This run uses the ASAP7 PDK with modified .lib files. The gates' delay, capacitance and power values were changed, so the results differ from those of the original ASAP7. The other PDK files (.lef, .gds, wire RC) are unchanged.

## src/rtl/par2ser_stream.sv

```systemverilog
// Parallel-to-serial word streamer: captures NUM_CH words on begin_wr and emits
// them one per accepted cycle, with a one-deep pending frame for gap-free chaining.
module par2ser_stream #(
  parameter int unsigned DATA_W = 8,
  parameter int unsigned NUM_CH = 8,
  parameter int unsigned LEN_W  = $clog2(NUM_CH + 1)
) (
  input  logic                     clk,
  input  logic                     rst,
  input  logic                     begin_wr,
  input  logic [NUM_CH*DATA_W-1:0] din,
  input  logic [LEN_W-1:0]         len,
  input  logic                     rev,
  output logic [DATA_W-1:0]        dout,
  output logic                     outen,
  input  logic                     out_ready,
  output logic                     last,
  output logic                     busy,
  output logic                     overflow
);

  localparam int unsigned IDX_W = (NUM_CH > 1) ? $clog2(NUM_CH) : 1;

  typedef logic [NUM_CH-1:0][DATA_W-1:0] buf_t;
  typedef enum logic {IDLE, SEND} state_e;

  state_e             state_q, state_d;
  buf_t               act_buf_q, act_buf_d;
  logic [IDX_W-1:0]   idx_q, idx_d;
  logic [IDX_W-1:0]   fin_q, fin_d;
  logic               rev_q, rev_d;
  buf_t               pend_buf_q, pend_buf_d;
  logic [IDX_W-1:0]   pend_first_q, pend_first_d;
  logic [IDX_W-1:0]   pend_fin_q, pend_fin_d;
  logic               pend_rev_q, pend_rev_d;
  logic               pend_valid_q, pend_valid_d;
  logic               ovf_q, ovf_d;
  logic [DATA_W-1:0]  dout_q, dout_d;
  logic               last_q, last_d;
  logic               busy_q, busy_d;

  logic [IDX_W-1:0]   in_last_idx;
  logic [IDX_W-1:0]   in_first;
  logic [IDX_W-1:0]   in_fin;
  logic               xfer;
  logic               at_last;

  // Index of the final word for a requested length (0 or oversize means full frame).
  function automatic logic [IDX_W-1:0] len_last(input logic [LEN_W-1:0] l);
    if (l == '0 || 32'(l) > NUM_CH) return IDX_W'(NUM_CH - 1);
    else                            return IDX_W'(l - 1'b1);
  endfunction

  assign in_last_idx = len_last(len);
  assign in_first    = rev ? in_last_idx : '0;
  assign in_fin      = rev ? '0 : in_last_idx;
  assign xfer        = (state_q == SEND) && out_ready;
  assign at_last     = (idx_q == fin_q);

  // State and datapath registers
  always_ff @(posedge clk) begin
    if (rst) begin
      state_q      <= IDLE;
      act_buf_q    <= '0;
      idx_q        <= '0;
      fin_q        <= '0;
      rev_q        <= 1'b0;
      pend_buf_q   <= '0;
      pend_first_q <= '0;
      pend_fin_q   <= '0;
      pend_rev_q   <= 1'b0;
      pend_valid_q <= 1'b0;
      ovf_q        <= 1'b0;
      dout_q       <= '0;
      last_q       <= 1'b0;
      busy_q       <= 1'b0;
    end else begin
      state_q      <= state_d;
      act_buf_q    <= act_buf_d;
      idx_q        <= idx_d;
      fin_q        <= fin_d;
      rev_q        <= rev_d;
      pend_buf_q   <= pend_buf_d;
      pend_first_q <= pend_first_d;
      pend_fin_q   <= pend_fin_d;
      pend_rev_q   <= pend_rev_d;
      pend_valid_q <= pend_valid_d;
      ovf_q        <= ovf_d;
      dout_q       <= dout_d;
      last_q       <= last_d;
      busy_q       <= busy_d;
    end
  end

  // Next-state: frame loading, index stepping, pending promotion and drop detection
  always_comb begin
    state_d      = state_q;
    act_buf_d    = act_buf_q;
    idx_d        = idx_q;
    fin_d        = fin_q;
    rev_d        = rev_q;
    pend_buf_d   = pend_buf_q;
    pend_first_d = pend_first_q;
    pend_fin_d   = pend_fin_q;
    pend_rev_d   = pend_rev_q;
    pend_valid_d = pend_valid_q;
    ovf_d        = 1'b0;
    case (state_q)
      IDLE: begin
        if (begin_wr) begin
          state_d   = SEND;
          act_buf_d = din;
          idx_d     = in_first;
          fin_d     = in_fin;
          rev_d     = rev;
        end
      end
      SEND: begin
        if (xfer && at_last) begin
          if (pend_valid_q) begin
            act_buf_d = pend_buf_q;
            idx_d     = pend_first_q;
            fin_d     = pend_fin_q;
            rev_d     = pend_rev_q;
            if (begin_wr) begin
              pend_buf_d   = din;
              pend_first_d = in_first;
              pend_fin_d   = in_fin;
              pend_rev_d   = rev;
            end else begin
              pend_valid_d = 1'b0;
            end
          end else if (begin_wr) begin
            act_buf_d = din;
            idx_d     = in_first;
            fin_d     = in_fin;
            rev_d     = rev;
          end else begin
            state_d = IDLE;
          end
        end else begin
          if (xfer) idx_d = rev_q ? idx_q - 1'b1 : idx_q + 1'b1;
          if (begin_wr) begin
            if (!pend_valid_q) begin
              pend_buf_d   = din;
              pend_first_d = in_first;
              pend_fin_d   = in_fin;
              pend_rev_d   = rev;
              pend_valid_d = 1'b1;
            end else begin
              ovf_d = 1'b1;
            end
          end
        end
      end
      default: state_d = IDLE;
    endcase
  end

  // Output decode from next state so every output leaves a flop
  always_comb begin
    dout_d = dout_q;
    if (state_d == SEND) dout_d = act_buf_d[idx_d];
    last_d = (state_d == SEND) && (idx_d == fin_d);
    busy_d = (state_d == SEND) || pend_valid_d;
  end

  assign dout     = dout_q;
  assign outen    = (state_q == SEND);
  assign last     = last_q;
  assign busy     = busy_q;
  assign overflow = ovf_q;

endmodule

```

## config.mk

```make
export PLATFORM = asap7
export DESIGN_NAME = par2ser_stream
export DESIGN_NICKNAME = d
export VERILOG_FILES = /design/src/rtl/par2ser_stream.sv
export SDC_FILE = /design/constraint.sdc
export NUM_CORES = 1
export LEC_CHECK = 0
export BUFFER_PORTS_ARGS = -buffer_cell BUFx2_ASAP7_75t_R
export CAP_MARGIN = 20
export CELL_PAD_IN_SITES_DETAIL_PLACEMENT = 1
export CELL_PAD_IN_SITES_GLOBAL_PLACEMENT = 1
export CORE_ASPECT_RATIO = 0.7
export CORE_MARGIN = 1
export CORE_UTILIZATION = 48
export CORNER = TC
export CTS_CLUSTER_DIAMETER = 10
export DETAILED_ROUTE_END_ITERATION = 10
export GPL_ROUTABILITY_DRIVEN = 0
export PLACE_DENSITY = 0.87
export SLEW_MARGIN = 20
export SYNTH_ARGS = -nofsm -noshare
export SYNTH_HDL_FRONTEND = slang
export SYNTH_SLANG_ARGS = --single-unit
export TC_NLDM_LIB_FILES = /design/modified/asap7sc7p5t_AO_RVT_TT_nldm_211120.lib /design/modified/asap7sc7p5t_INVBUF_RVT_TT_nldm_220122.lib /design/modified/asap7sc7p5t_OA_RVT_TT_nldm_211120.lib /design/modified/asap7sc7p5t_SIMPLE_RVT_TT_nldm_211120.lib /design/modified/asap7sc7p5t_SEQ_RVT_TT_nldm_220123.lib
```

## constraint.sdc

```tcl
# times in ps, capacitances in fF
create_clock -name clk -period 450 [get_ports clk]
set_input_delay 45 -clock clk [delete_from_list [all_inputs] [get_ports clk]]
set_output_delay 45 -clock clk [all_outputs]
set_load 2 [all_outputs]
```

## asap7_excerpts/config.mk

```make
# From asap7/config.mk (excerpt)
# The design's config.mk overrides what is set with ?=.
export DONT_USE_CELLS          = *x1p*_ASAP7* *xp*_ASAP7*
export DONT_USE_CELLS          += SDF* ICG*
export MIN_ROUTING_LAYER       ?= M2
export MIN_CLK_ROUTING_LAYER   ?= M4
export MAX_ROUTING_LAYER       ?= M7
```

## asap7_excerpts/tech.lef

```lef
# From asap7/lef/asap7_tech_1x_201209.lef (excerpt)
LAYER M2
  TYPE ROUTING ;
  DIRECTION HORIZONTAL ;
  WIDTH 0.018 ;
  PITCH 0.045 0.036 ;
END M2
LAYER M3
  TYPE ROUTING ;
  DIRECTION VERTICAL ;
  PITCH 0.036 ;
  WIDTH 0.018 ;
END M3
LAYER M4
  TYPE ROUTING ;
  DIRECTION HORIZONTAL ;
  PITCH 0.048 ;
  WIDTH 0.024 ;
END M4
LAYER M5
  TYPE ROUTING ;
  DIRECTION VERTICAL ;
  PITCH 0.048 ;
  WIDTH 0.024 ;
END M5
LAYER M6
  TYPE ROUTING ;
  DIRECTION HORIZONTAL ;
  PITCH 0.064 ;
  WIDTH 0.032 ;
END M6
LAYER M7
  TYPE ROUTING ;
  DIRECTION VERTICAL ;
  PITCH 0.064 ;
  WIDTH 0.032 ;
  TYPE ROUTING ;
  DIRECTION VERTICAL ;
END M7
# From asap7/lef/asap7sc7p5t_28_R_1x_220121a.lef (excerpt)
SITE asap7sc7p5t
  CLASS CORE ;
  SIZE 0.054 BY 0.270 ;
END asap7sc7p5t
```

## asap7_excerpts/setRC.tcl

```tcl
# From asap7/setRC.tcl (excerpt)
# kohm/um and fF/um, for estimates until the routed wires are extracted.
set_layer_rc -layer M2 -resistance 4.62311E-02 -capacitance 1.84542E-01
set_layer_rc -layer M3 -resistance 3.63251E-02 -capacitance 1.53955E-01
set_layer_rc -layer M4 -resistance 2.03083E-02 -capacitance 1.89434E-01
set_layer_rc -layer M5 -resistance 1.93005E-02 -capacitance 1.71593E-01
set_layer_rc -layer M6 -resistance 1.18619E-02 -capacitance 1.76146E-01
set_layer_rc -layer M7 -resistance 1.25311E-02 -capacitance 1.47030E-01
set_wire_rc -signal -resistance 3.23151E-02 -capacitance 1.73323E-01
set_wire_rc -clock -resistance 5.13971E-02 -capacitance 1.44549E-01
```

## asap7_excerpts/modified/cells.lib

```liberty
/* modified .lib (not the original values) */
/* An excerpt, not the whole library; the values are the modified ones that the flow read. Cells:
   for some kinds of gate, the type with the most instances after synthesis of run 1. It also covers
   part of the worst setup path after synthesis of run 1. Some of that path's arcs have their delay
   table, with only the index points near the path's slews and loads. Where several tables fit an
   arc's edges, the slowest sets its delay; tables that set no delay on this path are left out. The
   other tables are samples, cut to their first index points. All files have the units and
   conditions of the first. Everything else is left out. */
/* /design/modified/asap7sc7p5t_AO_RVT_TT_nldm_211120.lib (modified) */
library (asap7sc7p5t_AO_RVT_TT_nldm_211120) {
  delay_model : table_lookup;
  capacitive_load_unit (1,ff);
  leakage_power_unit : "1pW";
  time_unit : "1ps";
  voltage_unit : "1V";
  input_threshold_pct_fall : 50;
  input_threshold_pct_rise : 50;
  nom_voltage : 0.7;
  output_threshold_pct_fall : 50;
  output_threshold_pct_rise : 50;
  slew_lower_threshold_pct_fall : 10;
  slew_lower_threshold_pct_rise : 10;
  slew_upper_threshold_pct_fall : 90;
  slew_upper_threshold_pct_rise : 90;
  lu_table_template (delay_template_7x7_x1) {
    variable_1 : input_net_transition;
    variable_2 : total_output_net_capacitance;
  }
  cell (AO222x2_ASAP7_75t_R) {
    area : 0.17496;
    leakage_power () {
      value : 137.416;
    }
    pin (Y) {
      direction : output;
      function : "(A1 * A2) + (B1 * B2) + (C1 * C2)";
    }
    pin (A1) {
      direction : input;
      capacitance : 0.624673;
    }
    pin (A2) {
      direction : input;
      capacitance : 0.586719;
    }
    pin (B1) {
      direction : input;
      capacitance : 0.620614;
    }
    pin (B2) {
      direction : input;
      capacitance : 0.568912;
    }
    pin (C1) {
      direction : input;
      capacitance : 0.671624;
    }
    pin (C2) {
      direction : input;
      capacitance : 0.622197;
    }
  }
  cell (AOI221x1_ASAP7_75t_R) {
    area : 0.20412;
    pin (Y) {
      direction : output;
      function : "(!A1 * !B1 * !C) + (!A1 * !B2 * !C) + (!A2 * !B1 * !C) + (!A2 * !B2 * !C)";
      timing () {
        related_pin : "B2";
        timing_sense : negative_unate;
        timing_type : combinational;
        when : "(A1 * !A2 * B1 * !C)";
        cell_rise (delay_template_7x7_x1) {
          index_1 ("10, 20");
          index_2 ("0.72, 1.44");
          values ( \
            "13.6898, 17.5729", \
            "16.0648, 19.9859" \
          );
        }
      }
    }
    pin (A1) {
      direction : input;
      capacitance : 1.0058;
    }
    pin (A2) {
      direction : input;
      capacitance : 0.952427;
    }
    pin (B1) {
      direction : input;
      capacitance : 1.00543;
    }
    pin (B2) {
      direction : input;
      capacitance : 0.95886;
    }
    pin (C) {
      direction : input;
      capacitance : 0.99095;
    }
  }
}
/* /design/modified/asap7sc7p5t_INVBUF_RVT_TT_nldm_220122.lib (modified) */
library (asap7sc7p5t_INVBUF_RVT_TT_nldm_211120) {
  lu_table_template (delay_template_7x7_x1) {
    variable_1 : input_net_transition;
    variable_2 : total_output_net_capacitance;
  }
  cell (BUFx2_ASAP7_75t_R) {
    area : 0.0729;
    leakage_power () {
      value : 66.8487;
    }
    pin (Y) {
      direction : output;
      function : "A";
    }
    pin (A) {
      direction : input;
      capacitance : 0.582364;
    }
  }
  cell (BUFx6f_ASAP7_75t_R) {
    area : 0.1458;
    pin (Y) {
      direction : output;
      function : "A";
      timing () {
        related_pin : "A";
        timing_sense : positive_unate;
        timing_type : combinational;
        cell_fall (delay_template_7x7_x1) {
          index_1 ("40, 80");
          index_2 ("2.88, 5.76, 11.52, 23.04");
          values ( \
            "19.6371, 21.3137, 24.1207, 28.9883", \
            "25.6165, 27.4416, 30.3658, 35.3594" \
          );
        }
      }
    }
    pin (A) {
      direction : input;
      capacitance : 1.31113;
    }
  }
  cell (INVx1_ASAP7_75t_R) {
    area : 0.04374;
    leakage_power () {
      value : 25.0678;
    }
    pin (Y) {
      direction : output;
      function : "!A";
      timing () {
        related_pin : "A";
        timing_sense : negative_unate;
        timing_type : combinational;
        cell_rise (delay_template_7x7_x1) {
          index_1 ("5, 10, 20");
          index_2 ("0.72, 1.44");
          values ( \
            "8.15044, 11.6127", \
            "10.2652, 13.7068", \
            "13.68, 18.0169" \
          );
        }
      }
    }
    pin (A) {
      direction : input;
      capacitance : 0.68812;
    }
  }
}
/* /design/modified/asap7sc7p5t_OA_RVT_TT_nldm_211120.lib (modified) */
library (asap7sc7p5t_OA_RVT_TT_nldm_211120) {
  lu_table_template (delay_template_7x7_x1) {
    variable_1 : input_net_transition;
    variable_2 : total_output_net_capacitance;
  }
  power_lut_template (power_template_7x7_x1) {
    variable_1 : input_transition_time;
    variable_2 : total_output_net_capacitance;
  }
  cell (OA211x2_ASAP7_75t_R) {
    area : 0.11664;
    leakage_power () {
      value : 117.25;
    }
    pin (Y) {
      direction : output;
      function : "(A1 * B * C) + (A2 * B * C)";
      internal_power () {
        related_pin : "C";
        when : "(!A1 * A2 * B)";
        rise_power (power_template_7x7_x1) {
          index_1 ("5, 10");
          index_2 ("1.44, 2.88");
          values ( \
            "0.253607, 0.261937", \
            "0.250951, 0.259469" \
          );
        }
      }
    }
    pin (A1) {
      direction : input;
      capacitance : 0.63452;
    }
    pin (A2) {
      direction : input;
      capacitance : 0.67198;
    }
    pin (B) {
      direction : input;
      capacitance : 0.511956;
    }
    pin (C) {
      direction : input;
      capacitance : 0.52579;
    }
  }
  cell (OAI21x1_ASAP7_75t_R) {
    area : 0.11664;
    pin (Y) {
      direction : output;
      function : "(!A1 * !A2) + (!B)";
      timing () {
        related_pin : "B";
        timing_sense : negative_unate;
        timing_type : combinational;
        when : "(!A1 * A2)";
        cell_fall (delay_template_7x7_x1) {
          index_1 ("20, 40");
          index_2 ("5.76, 11.52");
          values ( \
            "26.7386, 42.7622", \
            "33.353, 49.2546" \
          );
        }
      }
    }
    pin (A1) {
      direction : input;
      capacitance : 1.44612;
    }
    pin (A2) {
      direction : input;
      capacitance : 1.23825;
    }
    pin (B) {
      direction : input;
      capacitance : 1.6259;
    }
  }
}
/* /design/modified/asap7sc7p5t_SIMPLE_RVT_TT_nldm_211120.lib (modified) */
library (asap7sc7p5t_SIMPLE_RVT_TT_nldm_211120) {
  lu_table_template (delay_template_7x7_x1) {
    variable_1 : input_net_transition;
    variable_2 : total_output_net_capacitance;
  }
  power_lut_template (power_template_7x7_x1) {
    variable_1 : input_transition_time;
    variable_2 : total_output_net_capacitance;
  }
  cell (AND2x2_ASAP7_75t_R) {
    area : 0.08748;
    leakage_power () {
      value : 71.8973;
    }
    pin (Y) {
      direction : output;
      function : "(A * B)";
      timing () {
        related_pin : "A";
        timing_sense : positive_unate;
        timing_type : combinational;
        cell_rise (delay_template_7x7_x1) {
          index_1 ("5, 10, 20");
          index_2 ("1.44, 2.88, 5.76");
          values ( \
            "13.1465, 15.5707, 19.7825", \
            "13.9659, 16.3828, 20.6109", \
            "15.5278, 17.9405, 22.1578" \
          );
        }
      }
    }
    pin (A) {
      direction : input;
      capacitance : 0.565491;
    }
    pin (B) {
      direction : input;
      capacitance : 0.615797;
    }
  }
  cell (NAND2x1_ASAP7_75t_R) {
    area : 0.08748;
    leakage_power () {
      value : 67.5143;
    }
    pin (Y) {
      direction : output;
      function : "(!A) + (!B)";
      internal_power () {
        related_pin : "B";
        rise_power (power_template_7x7_x1) {
          index_1 ("5, 10");
          index_2 ("0.72, 1.44, 2.88");
          values ( \
            "0.162872, 0.169351, 0.174598", \
            "0.156464, 0.16154, 0.167412" \
          );
        }
      }
    }
    pin (A) {
      direction : input;
      capacitance : 1.27734;
    }
    pin (B) {
      direction : input;
      capacitance : 1.27753;
    }
  }
  cell (NAND2x2_ASAP7_75t_R) {
    area : 0.1458;
    pin (Y) {
      direction : output;
      function : "(!A) + (!B)";
      timing () {
        related_pin : "B";
        timing_sense : negative_unate;
        timing_type : combinational;
        cell_rise (delay_template_7x7_x1) {
          index_1 ("10, 20, 40, 80");
          index_2 ("1.44, 2.88, 5.76");
          values ( \
            "7.2065, 9.34199, 13.4557", \
            "9.41556, 11.8435, 15.961", \
            "12.5897, 15.8525, 21.0575", \
            "17.0993, 21.6285, 28.6366" \
          );
        }
      }
    }
    pin (A) {
      direction : input;
      capacitance : 2.47944;
    }
    pin (B) {
      direction : input;
      capacitance : 2.63098;
    }
  }
  cell (NOR2x1_ASAP7_75t_R) {
    area : 0.08748;
    leakage_power () {
      value : 63.1884;
    }
    pin (Y) {
      direction : output;
      function : "(!A * !B)";
      timing () {
        related_pin : "A";
        timing_sense : negative_unate;
        timing_type : combinational;
        cell_rise (delay_template_7x7_x1) {
          index_1 ("5, 10, 20");
          index_2 ("0.72, 1.44, 2.88");
          values ( \
            "6.64724, 8.65669, 12.6153", \
            "7.72415, 9.74946, 13.7287", \
            "9.43397, 11.6876, 15.6882" \
          );
        }
      }
    }
    pin (A) {
      direction : input;
      capacitance : 0.921251;
    }
    pin (B) {
      direction : input;
      capacitance : 0.935806;
    }
  }
  cell (OR2x2_ASAP7_75t_R) {
    area : 0.08748;
    leakage_power () {
      value : 61.5763;
    }
    pin (Y) {
      direction : output;
      function : "(A) + (B)";
    }
    pin (A) {
      direction : input;
      capacitance : 0.643531;
    }
    pin (B) {
      direction : input;
      capacitance : 0.66137;
    }
  }
  cell (OR5x2_ASAP7_75t_R) {
    area : 0.13122;
    pin (Y) {
      direction : output;
      function : "(A) + (B) + (C) + (D) + (E)";
      timing () {
        related_pin : "C";
        timing_sense : positive_unate;
        timing_type : combinational;
        cell_fall (delay_template_7x7_x1) {
          index_1 ("5, 10, 20, 40");
          index_2 ("2.88, 5.76, 11.52");
          values ( \
            "55.5292, 63.2635, 75.5307", \
            "56.6254, 64.3372, 76.6365", \
            "58.5709, 66.2958, 78.6017", \
            "62.2022, 69.9291, 82.2351" \
          );
        }
      }
    }
    pin (A) {
      direction : input;
      capacitance : 0.656723;
    }
    pin (B) {
      direction : input;
      capacitance : 0.596237;
    }
    pin (C) {
      direction : input;
      capacitance : 0.593895;
    }
    pin (D) {
      direction : input;
      capacitance : 0.595823;
    }
    pin (E) {
      direction : input;
      capacitance : 0.642865;
    }
  }
  cell (XNOR2x2_ASAP7_75t_R) {
    area : 0.16038;
    leakage_power () {
      value : 163.211;
    }
    pin (Y) {
      direction : output;
      function : "(A * B) + (!A * !B)";
    }
    pin (A) {
      direction : input;
      capacitance : 0.972655;
    }
    pin (B) {
      direction : input;
      capacitance : 0.940348;
    }
  }
  cell (XOR2x2_ASAP7_75t_R) {
    area : 0.16038;
    pin (Y) {
      direction : output;
      function : "(A * !B) + (!A * B)";
      timing () {
        related_pin : "B";
        timing_sense : negative_unate;
        timing_type : combinational;
        when : "A";
        cell_fall (delay_template_7x7_x1) {
          index_1 ("20, 40, 80, 160");
          index_2 ("1.44, 2.88");
          values ( \
            "28.4092, 31.2503", \
            "31.5714, 34.4127", \
            "35.8919, 38.761", \
            "41.4209, 44.2937" \
          );
        }
      }
    }
    pin (A) {
      direction : input;
      capacitance : 0.920837;
    }
    pin (B) {
      direction : input;
      capacitance : 0.972031;
    }
  }
}
/* /design/modified/asap7sc7p5t_SEQ_RVT_TT_nldm_220123.lib (modified) */
library (asap7sc7p5t_SEQ_RVT_TT_nldm_220123) {
  lu_table_template (delay_template_7x7) {
    variable_1 : input_net_transition;
    variable_2 : total_output_net_capacitance;
  }
  power_lut_template (passive_power_template_7x1) {
    variable_1 : input_transition_time;
  }
  cell (DFFHQNx1_ASAP7_75t_R) {
    area : 0.2916;
    leakage_power () {
      value : 103.382;
    }
    pin (QN) {
      direction : output;
      function : "IQN";
      timing () {
        related_pin : "CLK";
        timing_sense : non_unate;
        timing_type : rising_edge;
        cell_rise (delay_template_7x7) {
          index_1 ("5, 10, 20");
          index_2 ("2.88, 5.76");
          values ( \
            "70.44, 86.1429", \
            "72.4848, 88.1856", \
            "76.3302, 92.0323" \
          );
        }
      }
    }
    pin (CLK) {
      direction : input;
      capacitance : 0.645641;
      internal_power () {
        when : "(!D * !QN)";
        fall_power (passive_power_template_7x1) {
          index_1 ("5, 10");
          values ( \
            "0.671389, 0.667374" \
          );
        }
      }
    }
    pin (D) {
      direction : input;
      capacitance : 0.759998;
    }
    ff (IQN,IQNN) {
      clocked_on : "CLK";
      next_state : "!D";
    }
  }
}
```

(results with the modified .lib)
Word level (Yosys, flattened, before mapping)

Index checks and enable logic that the tools add are counted.

Register bits: 155
Output and inout port bits: 12

Add/subtract/negate cells: 3
$lt $le $gt $ge: 2
Eq/ne operators: 6
Muxes and demuxes: 52
Bitwise operators: 2
Reduce and logical (&&, ||, !) cells: 9

Operators by type and width:

| operator                                                    | count |
|---|---|
| 2-to-1 mux 64 bit                                           | 8 |
| one-hot mux 64 bit (2 select lines)                         | 1 |
| 2-to-1 mux 3 bit                                            | 21 |
| binary-select mux 8 bit (select 3 bit)                      | 1 |
| 2-to-1 mux 1 bit                                            | 16 |
| one-hot mux 3 bit (2 select lines)                          | 2 |
| 2-to-1 mux 8 bit                                            | 1 |
| == test 3 bit                                               | 2 |
| subtractor 3 x 1 -> 3 bit (second input constant)           | 2 |
| AND reduction 5 bit                                         | 1 |
| greater-than comparator 4 bit (second input constant)       | 1 |
| logical NOT 4 bit                                           | 1 |
| less-than comparator 3 x 4 -> 1 bit (second input constant) | 1 |
| != test 2 x 1 -> 1 bit (second input constant)              | 2 |
| != test 2 bit (second input constant)                       | 2 |
| one-hot mux 1 bit (2 select lines)                          | 2 |
| OR reduction 4 bit                                          | 1 |
| adder 3 x 1 -> 3 bit (second input constant)                | 1 |
| logical AND 1 bit                                           | 3 |
| logical OR 1 bit                                            | 2 |
| inverter 1 bit                                              | 2 |
| nonzero test 2 bit                                          | 1 |

Longest topological paths before layout

Gate-level depths: netlist of run 1.

Depth in word-level cells: 10
Depth in mapped cells: 11
Mapped depth without buffers: 8

Worst setup path before layout of run 1

Ideal clock, no wire load.

Kind: register -> register
Start point: register idx_q[1]
End point: register dout_q[6] (netlist: dout[6])
Arrival time: 351.8 ps
Path slack: 73.1 ps
Cell stages (with the launch flop): 10
Path buffers: 1
Period minus slack after synthesis: 376.9 ps
Path through: DFFHQNx1 XOR2x2 OR5x2 NAND2x2 OAI21x1 BUFx6f AO222x2 OA211x2 AO21x1 AOI221x1

Word-level cells in the longest chain between the ends: 7
Elaborated cells between the ends (all ways): 16

RTL lines:

| item                                                              | RTL line | text |
|---|---|---|
| start, declared                                                   | 29       | `logic [IDX_W-1:0] idx_q, idx_d;` |
| start signal, assigned                                            | 80       | `idx_q <= idx_d;` |
| adder 3 x 1 -> 3 bit or subtractor 3 x 1 -> 3 bit (tied branches) | 142      | `if (xfer) idx_d = rev_q ? idx_q - 1'b1 : idx_q + 1'b1;` |
| 2-to-1 mux 3 bit (2 in a row)                                     | 142      |  |
| 2-to-1 mux 3 bit                                                  | 119      | `if (xfer && at_last) begin` |
| one-hot mux 3 bit (2 select lines)                                | 108      | `case (state_q)` |
| binary-select mux 8 bit (select 3 bit)                            | 163      | `if (state_d == SEND) dout_d = act_buf_d[idx_d];` |
| 2-to-1 mux 8 bit (not written as such)                            | 163      |  |
| end signal, assigned                                              | 89       | `dout_q <= dout_d;` |
| end, declared                                                     | 38       | `logic [DATA_W-1:0] dout_q, dout_d;` |

Several ways; a longest one is shown, not always the timed one. The select of a mux whose other input is x is not followed.
A chain may end at the register's enable or synchronous reset.

Worst setup path after layout of run 1

Start point: register fin_q[0]
End point: register dout_q[4] (netlist: dout[4])

Word-level cells in the longest chain between the ends: 6
Elaborated cells between the ends (all ways): 10

RTL lines:

| item                                                                                      | RTL line | text |
|---|---|---|
| start, declared                                                                           | 30       | `logic [IDX_W-1:0] fin_q, fin_d;` |
| start signal, assigned                                                                    | 81       | `fin_q <= fin_d;` |
| == test 3 bit (*)                                                                         | 58       | `assign at_last = (idx_q == fin_q);` |
| logical AND 1 bit (*)                                                                     | 119      |  |
| 2-to-1 mux 64 bit or 2-to-1 mux 3 bit (tied branches)                                     | 119      |  |
| one-hot mux 64 bit (2 select lines) or one-hot mux 3 bit (2 select lines) (tied branches) | 108      |  |
| binary-select mux 8 bit (select 3 bit)                                                    | 163      |  |
| 2-to-1 mux 8 bit (not written as such)                                                    | 163      |  |

Mark *: on every way between the ends. The rest lies on a longest branch, timed or not. The select of a mux whose other input is x is not followed.

Use of the excerpt's cells after synthesis of run 1

Cells by type:

| library cell                  | count | total area (µm²) |
|---|---|---|
| DFFHQNx1                      | 155   | 45.198 |
| INVx1                         | 121   | 5.293 |
| NAND2x1                       | 106   | 9.273 |
| OA211x2                       | 90    | 10.498 |
| BUFx2                         | 55    | 4.010 |
| NOR2x1                        | 44    | 3.849 |
| AND2x2                        | 36    | 3.149 |
| AO222x2                       | 32    | 5.599 |
| AOI221x1                      | 8     | 1.633 |
| XNOR2x2                       | 8     | 1.283 |
| XOR2x2                        | 5     | 0.802 |
| BUFx6f                        | 3     | 0.437 |
| OAI21x1                       | 3     | 0.350 |
| OR2x2                         | 3     | 0.262 |
| NAND2x2                       | 1     | 0.146 |
| OR5x2                         | 1     | 0.131 |
| types not in the excerpt (21) | 120   | 14.682 |
| all cells                     | 791   | 106.594 |

Worst setup path after synthesis of run 1, arc by arc

Ideal clock, no wire load.

Kind: register -> register
Launch clock arrival: 0.0 ps

Arcs:

| library cell | pins      | edges        | input slew (ps) | fanout | output load (fF) | cell delay (ps) | arrival at the output (ps) |
|---|---|---|---|---|---|---|---|
| DFFHQNx1     | CLK to QN | rise to rise | 0.0             | 6      | 4.56             | 77.6            | 77.6 |
| XOR2x2       | B to Y    | rise to fall | 60.1            | 2      | 1.19             | 33.2            | 110.8 |
| OR5x2        | C to Y    | fall to fall | 11.3            | 6      | 5.83             | 64.7            | 175.6 |
| NAND2x2      | B to Y    | fall to rise | 34.7            | 6      | 4.58             | 17.7            | 193.2 |
| OAI21x1      | B to Y    | rise to fall | 23.0            | 8      | 6.40             | 29.5            | 222.8 |
| BUFx6f       | A to Y    | fall to fall | 45.9            | 10     | 6.21             | 22.4            | 245.2 |
| AO222x2      | B1 to Y   | fall to fall | 9.4             | 2      | 1.61             | 39.6            | 284.8 |
| OA211x2      | A2 to Y   | fall to fall | 15.1            | 1      | 0.65             | 31.2            | 316.0 |
| AO21x1       | B to Y    | fall to fall | 12.5            | 1      | 0.96             | 21.8            | 337.8 |
| AOI221x1     | B2 to Y   | fall to rise | 10.6            | 1      | 0.76             | 14.0            | 351.8 |

Arrival time: 351.8 ps
Data required time: 424.9 ps
Path slack: 73.1 ps

(results with the modified .lib)
==> results of run 1 <==
==> logic make-up (layout without fill, tap and decap cells) <==
kind of cell | after synthesis | in the layout | synth area share
and+or+nand+nor | 206 | 206 | 0.172
DFF | 155 | 155 | 0.424
xor gates and xnor gates | 14 | 14 | 0.0212
buffers and inverters | 184 | 255 | 0.0952
AOI/OAI and AO/OA | 232 | 232 | 0.288
==> power by group through the flow <==
stage / clock (uW) / sequential (uW) / combinational [uW]
3_5_place_dp: 0 / 579 / 308
5_1_grt: 407 / 567 / 322
6_report: 393 / 566 / 311
3_3_place_gp: 0 / 579 / 305
4_1_cts: 395 / 566 / 309
2_1_floorplan: 0 / 576 / 263
==> worst max-delay path: stages, from the launching register on <==
cell                  delay (ps)
DFFHQNx1_ASAP7_75t_R          81
XOR2x1_ASAP7_75t_R            34
OR5x2_ASAP7_75t_R             70
AO32x1_ASAP7_75t_R            36
AOI22x1_ASAP7_75t_R           16
BUFx10_ASAP7_75t_R            28
NAND2x1_ASAP7_75t_R           18
OA211x2_ASAP7_75t_R           38
AO21x1_ASAP7_75t_R            24
AOI221x1_ASAP7_75t_R          17
==> stage by stage <==
step	setup WS, ps	instance area [um^2]	util	total power (uW)	hold slack, ps
floorplan	73.1	107	-	839	41.9
global placement	55.4	113	0.521	883	69.9
detailed placement	51.6	113	0.521	886	69.7
CTS	49.0	118	0.545	1270	5.66
global route	32.0	118	0.545	1300	3.44
finish	36.9	118	0.545	1270	6.48
==> sequential cells by signal, indices dropped and copies added, names as in the netlist <==
register      cells
act_buf_q        64
pend_buf_q       64
dout              8
fin_q             3
idx_q             3
pend_fin_q        3
pend_first_q      3
busy              1
last              1
outen             1
overflow          1
pend_rev_q        1
pend_valid_q      1
rev_q             1
==> cell type report <==
class,count,area [um^2],share of cell area
well taps,90,2.62,0.0223
repair buffers,102,8.11,0.0689
inverters,122,5.38,0.0457
flip-flops and latches,155,45.2,0.384
clock inverters,12,1.49,0.0126
clock buffers,19,3.66,0.0311
multi-input cells,452,51.2,0.435
==> cells in the mapped netlist, types with 22 or more instances <==
cell type / n / area share
BUFx2_ASAP7_75t_R: 55 / 0.038
INVx1_ASAP7_75t_R: 121 / 0.050
DFFHQNx1_ASAP7_75t_R: 155 / 0.42
OA222x2_ASAP7_75t_R: 33 / 0.054
OA211x2_ASAP7_75t_R: 90 / 0.098
AO21x1_ASAP7_75t_R: 32 / 0.026
AO222x2_ASAP7_75t_R: 32 / 0.053
OA21x2_ASAP7_75t_R: 22 / 0.021
AND2x2_ASAP7_75t_R: 36 / 0.030
NAND2x1_ASAP7_75t_R: 106 / 0.087
NOR2x1_ASAP7_75t_R: 44 / 0.036
==> path summary, 6_finish.rpt <==
kind,startpoint,endpoint,slack [ps],depth (start not counted)
worst max-delay path,fin_q[0],dout[4],37,9
worst min-delay path,begin_wr,overflow,6,2
worst max register to register,fin_q[0],dout[4],37,9
worst min register to register,act_buf_q[60],act_buf_q[60],71,2
==> layer usage <==
metal  global-route usage  wire length (um)
M4                 0.0337               306
M5                 0.0258                60
M3                  0.173              1040
M6                      0                 0
M2                  0.293              1110
M7                      0                 0
==> cell usage in the layout, fill, tap and decap left out, types with 8 or more instances in the layout <==
master,count
AND2x2_ASAP7_75t_R,36
OA21x2_ASAP7_75t_R,22
AO21x1_ASAP7_75t_R,32
DFFHQNx1_ASAP7_75t_R,155
BUFx3_ASAP7_75t_R,13
XNOR2x2_ASAP7_75t_R,8
NAND2x1_ASAP7_75t_R,106
NOR2x1_ASAP7_75t_R,44
AOI221x1_ASAP7_75t_R,8
INVx1_ASAP7_75t_R,120
AO222x2_ASAP7_75t_R,32
OA211x2_ASAP7_75t_R,90
OA222x2_ASAP7_75t_R,33
BUFx2_ASAP7_75t_R,84
BUFx10_ASAP7_75t_R,18
==> metrics.md, run 1 <==
| Metric | Value |
|---|---|
| Average cell area after synthesis | 0.135 um^2 |
| Fraction of the yosys area taken by sequential cells | 0.424 |
| Post-synthesis instance area | approximately 110 um^2 |
| Setup TNS | 0 ps |
| Run status | finished clean |
| Timing-limited maximum frequency | 2.42 GHz |
| Switching power | 390 uW |
| Total congestion overflow after global routing | 0 |
| Detailed-route wire length per cell | between 2 and 3 um |
| Fin cells | 952 |
| Crit path required time | 493 ps |
| Number of buffers inserted by port buffering | 84 |
| Total setup buffers inserted after CTS | 0 |
| Setup CP Type | reg -> reg |
| Combinational share of power | 0.245 |
| Primary FF master, synth | DFFHQNx1_ASAP7_75t_R |
| Vertical extent of the die | 14.5 um |
| Total number of nets in the final design | 923 |
| Total number of vias | approximately 7700 |
| Worst clock skew | roughly 6 ps |
| Drt total wl | roughly 2500 um |
| Area growth from synthesis to layout | 10.4% |
| Headroom to the max-slew limit | 0.447 |
| Number of global-route vias before repair | ~7000 |
| Post-route DRC | 0 |
| Max Slew Vio Count | 0 |
| Overall die area | 287 um^2 |
| Number of flip-flops and latches in the synthesized netlist | 155 |
| Filler Cell Count | 1429 |
| Sw frac | 0.307 |
| Worst-case clock buffer depth | 2 |
| Endpoint arrival time on the critical path | 456 ps |
| Root Buffer | BUFx4_ASAP7_75t_R |
| Power density of the placed cells | 10800 nW/um^2 |
| Max-cap violations | 0 |
| Placed cell count | 921 |
| Number of cells upsized or downsized after cts | 0 |
| Power Internal | 880 uW |
| Iter 0 DRT Violations | 222 |
| Vias per std cell | between 8 and 9 |
| Worst voltage drop across the vdd grid | 3.74 mV |
| Worst hold path class | in -> reg |
| Worst setup EP type | flip-flop |
| Antenna Nets Post-Route | 0 |
| Number of CTS-inserted buffers | 17 |
| Sort of element at the start of the critical path | flip-flop |
| CP max FO | 66 |
| Count of different cell masters after synthesis | 37 |
| Floorplan die width | 19.8 um |
| Ant diodes | 0 |
| Htree depth | 4 |
| Row cnt | 45 |
| Clk network pwr share | 0.309 |
| Number of detailed-routing iterations run before antenna repair | 4 |
| Wire length of the first global-routing pass | 3820 um |
| Total routing usage reported by global routing | 0.107 |
| Sequential cell fraction of total power | 0.446 |
| Post-layout min period | 413 ps |
| Post-CTS Hold Buffers | 0 |
| Area of the placeable core | 216 um^2 |
| Number of synthesis warnings | 1 |
| Setup repair after global routing missed its margin | false |
| Share of layout cells above drive strength 1 | 0.428 |
| Number of cells produced by synthesis | approximately 790 |
| Initial Util | 0.494 |
| Actual slew at the worst max-slew pin | ~180 ps |
| CTS Sinks | 155 |
| TritonCTS clock tree | built |
| Later-pin clock latency in the skew report | 64 ps |
| Dpl hpwl | 1740 um |
| Setup violation total in the final timing report | 0 |
| Syn_nets | 864 |
| Final Hold Fails | 0 |
| Largest net degree at the start of global routing | 79 |
| Leak Pwr | 0.0537 uW |
| Clock-pin slew on the worst setup and hold paths | 14 ps |
| Top-level port count | 85 |
| Synth async-reset ratio | 0 |
| Portion of the clock cycle consumed by the worst path in the final layout | 0.918 |
(Power assumes the default switching activity.)
==> run 2: changes to the inputs <==
==> constraint.sdc (replaced) <==
# times in ps, capacitances in fF
create_clock -name clk -period 450 [get_ports clk]
set_input_delay 0 -clock clk [delete_from_list [all_inputs] [get_ports clk]]
set_output_delay 0 -clock clk [all_outputs]
set_load 2 [all_outputs]
(results with the modified .lib)
==> run 2 against run 1 <==
Cell count increased by 28%. Via count is 20% higher. Non-clock buffer count up 270. Cell area is 17% higher. Die area unchanged. Largest cell class unchanged.
==> metrics.md, run 2 (same netlist as run 1, synthesis figures left out) <==
| Metric | Value |
|---|---|
| Hold endpoint | pend_buf_q[2] |
| Drt total wl | 3050 um (+21%) |
| Crit path required time | 494 ps (about the same) |
| Max-cap violations | 0 (unchanged) |
| Ant diodes | 0 (unchanged) |
| Length in cells of the worst reg-to-reg path | 9 (unchanged) |
| Final Hold Fails | 0 (unchanged) |
| Number of cells upsized or downsized after cts | 0 (unchanged) |
| Sw frac | 0.311 (+0.00414) |
| Number of global-route vias before repair | 8133 (+16%) |
| Vertical extent of the die | 14.5 um (unchanged) |
| Actual slew at the worst max-slew pin | 224 ps (+47.0 ps) |
| Row cnt | 45 (unchanged) |
| Max Slew Vio Count | 0 (unchanged) |
| CTS Sinks | 155 (unchanged) |
| Headroom to the max-slew limit | 0.300 (-0.147) |
| Total routing usage reported by global routing | 0.122 (+0.0155) |
| Dpl hpwl | 1750 um (+0.54%) |
| Sort of element at the start of the critical path | flip-flop |
| Switching power | 410 uW (+5.2%) |
| Timing-limited maximum frequency | 2.38 GHz (-1.6%) |
| Largest net degree at the start of global routing | 85 (+7.6%) |
| Source of the worst hold timing path | din[2] |
| Number of CTS-inserted buffers | 17 (unchanged) |
| Root Buffer | BUFx4_ASAP7_75t_R |
| Worst setup EP type | flip-flop |
| Worst r2r dst | dout[0] |
| Setup CP Type | reg -> reg |
| Worst-case clock buffer depth | 2 (unchanged) |
| Power Internal | 908 uW (+3.1%) |
| Setup repair after global routing missed its margin | false |
| Run status | finished clean |
| Clk network pwr share | 0.299 (-0.010) |
| Area growth from synthesis to layout | 29.2% |
| Combinational share of power | 0.270 (+0.025) |
| Htree depth | 4 (unchanged) |
| Iter 0 DRT Violations | 319 (+44%) |
| Worst hold path class | in -> reg |
| Sequential cell fraction of total power | 0.431 (-0.015) |
| Total number of vias | 9270 (+20%) |
| Top-level port count | 85 (unchanged) |
| Endpoint arrival time on the critical path | 464 ps (+8 ps) |
| Later-pin clock latency in the skew report | 65 ps (about the same) |
| Setup TNS | 0 ps (unchanged) |
| Worst voltage drop across the vdd grid | 3.80 mV (+1.5%) |
| Slack of the worst reg-to-reg path | 30 ps (-7 ps) |
| Overall die area | 287 um^2 (unchanged) |
| Leak Pwr | 0.0640 uW (+19%) |
| Portion of the clock cycle consumed by the worst path in the final layout | 0.933 (+0.0151) |
| Share of layout cells above drive strength 1 | 0.565 (+0.137) |
| Overall power consumption | 1320 uW (+3.8%) |
| Post-route DRC | 0 (unchanged) |
| Number of detailed-routing iterations run before antenna repair | 4 (unchanged) |
| Number of buffers inserted by port buffering | 84 (unchanged) |
| Post-layout min period | 420 ps (+6.79 ps) |
| Vias per std cell | 7.58 (-6.7%) |
| Leading cell types in the layout, fill and taps excluded | BUFx2_ASAP7_75t_R (356), DFFHQNx1_ASAP7_75t_R (155), INVx1_ASAP7_75t_R (120) |
| Startpoint of the lowest-slack register-to-register path | idx_q[1] |
| Antenna Nets Post-Route | 0 (unchanged) |
| Floorplan die width | 19.8 um (unchanged) |
| Clock-pin slew on the worst setup and hold paths | 14 ps (about the same) |
| Detailed-route wire length per cell | 2.49 um (-5.7%) |
| Wire length of the first global-routing pass | 4400 um (+15%) |
| CP max FO | 66 (unchanged) |
| Power density of the placed cells | 9570 nW/um^2 (-11%) |
| Most common cell after layout, fill and taps aside | BUFx2_ASAP7_75t_R |
| Total congestion overflow after global routing | 0 (unchanged) |
| Setup violation total in the final timing report | 0 (unchanged) |
| Worst clock skew | 5.21 ps (-0.867 ps) |
| TritonCTS clock tree | built |
| Area of the placeable core | 216 um^2 (unchanged) |
| Worst-case hold slack | 2.13 ps (-4.34 ps) |
| Total number of nets in the final design | 1193 (+29%) |
| Initial Util | 0.494 (unchanged) |
| Min-Delay Path Depth | 5 (+3) |
[run 2: changes by cell type in the layout (fill, tap and decap cells not counted), sizes merged]
cell,change
BUF,+270
CKINVDC,+2
INV,-1
[run 2: worst max path at each step]
| stage | to | from | slack [ps] | cells after the start |
|---|---|---|---|---|
| CTS | dout[0] | idx_q[1] | 55 | 9 |
| detailed placement | dout[6] | idx_q[1] | 58 | 9 |
| finish | dout[0] | idx_q[1] | 30 | 9 |
| floorplan | dout[6] | idx_q[1] | 73 | 9 |
| global route | dout[0] | idx_q[1] | 38 | 9 |
| global placement | dout[0] | idx_q[1] | 62 | 9 |
[run 2: final cells by class]
cell class                 count  area [um^2]
clock buffer                  19         3.60
clock inverter                13         1.91
fill                        1633         78.1
inverter                     122         5.38
multi-input combinational    452         51.2
sequential                   155         45.2
tap                           90         2.62
timing repair buffer         372         27.8
[run 2: worst max-delay path, stage by stage (launching register included)]
cell and delay [ps]:
DFFHQNx1_ASAP7_75t_R 86, XOR2x2_ASAP7_75t_R 38, OR5x2_ASAP7_75t_R 67, AO32x1_ASAP7_75t_R 36, AOI22x1_ASAP7_75t_R 16, BUFx10_ASAP7_75t_R 26
NAND2x1_ASAP7_75t_R 17, OA211x2_ASAP7_75t_R 38, AO21x1_ASAP7_75t_R 23, AOI221x1_ASAP7_75t_R 14
[run 2: routing by layer]
metal | global-route usage | up-vias | routed length, um
M4 | 0.0359 | 60 | 321
M1 | - | 3433 | -
M5 | 0.0242 | 0 | 51
M2 | 0.311 | 5181 | 1210
M3 | 0.225 | 596 | 1460
M6 | 0 | 0 | 0
M7 | 0 | - | 0
[run 2: repair_timing]
action                    in CTS  in global routing
setup buffers                  0                  0
hold buffers                 192                 80
hold endpoints to repair     140                119
[run 2: metrics by stage]
stage | std cells | setup slack, ps | util | area (um^2)
after detailed placement | 919 | 58.1 | 0.521 | 112
after global routing | 1223 | 37.6 | 0.638 | 138
after CTS | 1143 | 55.1 | 0.611 | 132
after floorplan | 791 | 73.1 | - | 107
after global placement | 919 | 62.4 | 0.521 | 112
final | 1223 | 30.2 | 0.638 | 138
[run 2: power by group through the flow]
stage	clock network [uW]	registers (uW)	logic, uW
floorplan	0	576	263
global placement	0	579	304
detailed placement	0	579	306
CTS	391	567	337
global route	407	569	367
finish	394	568	356
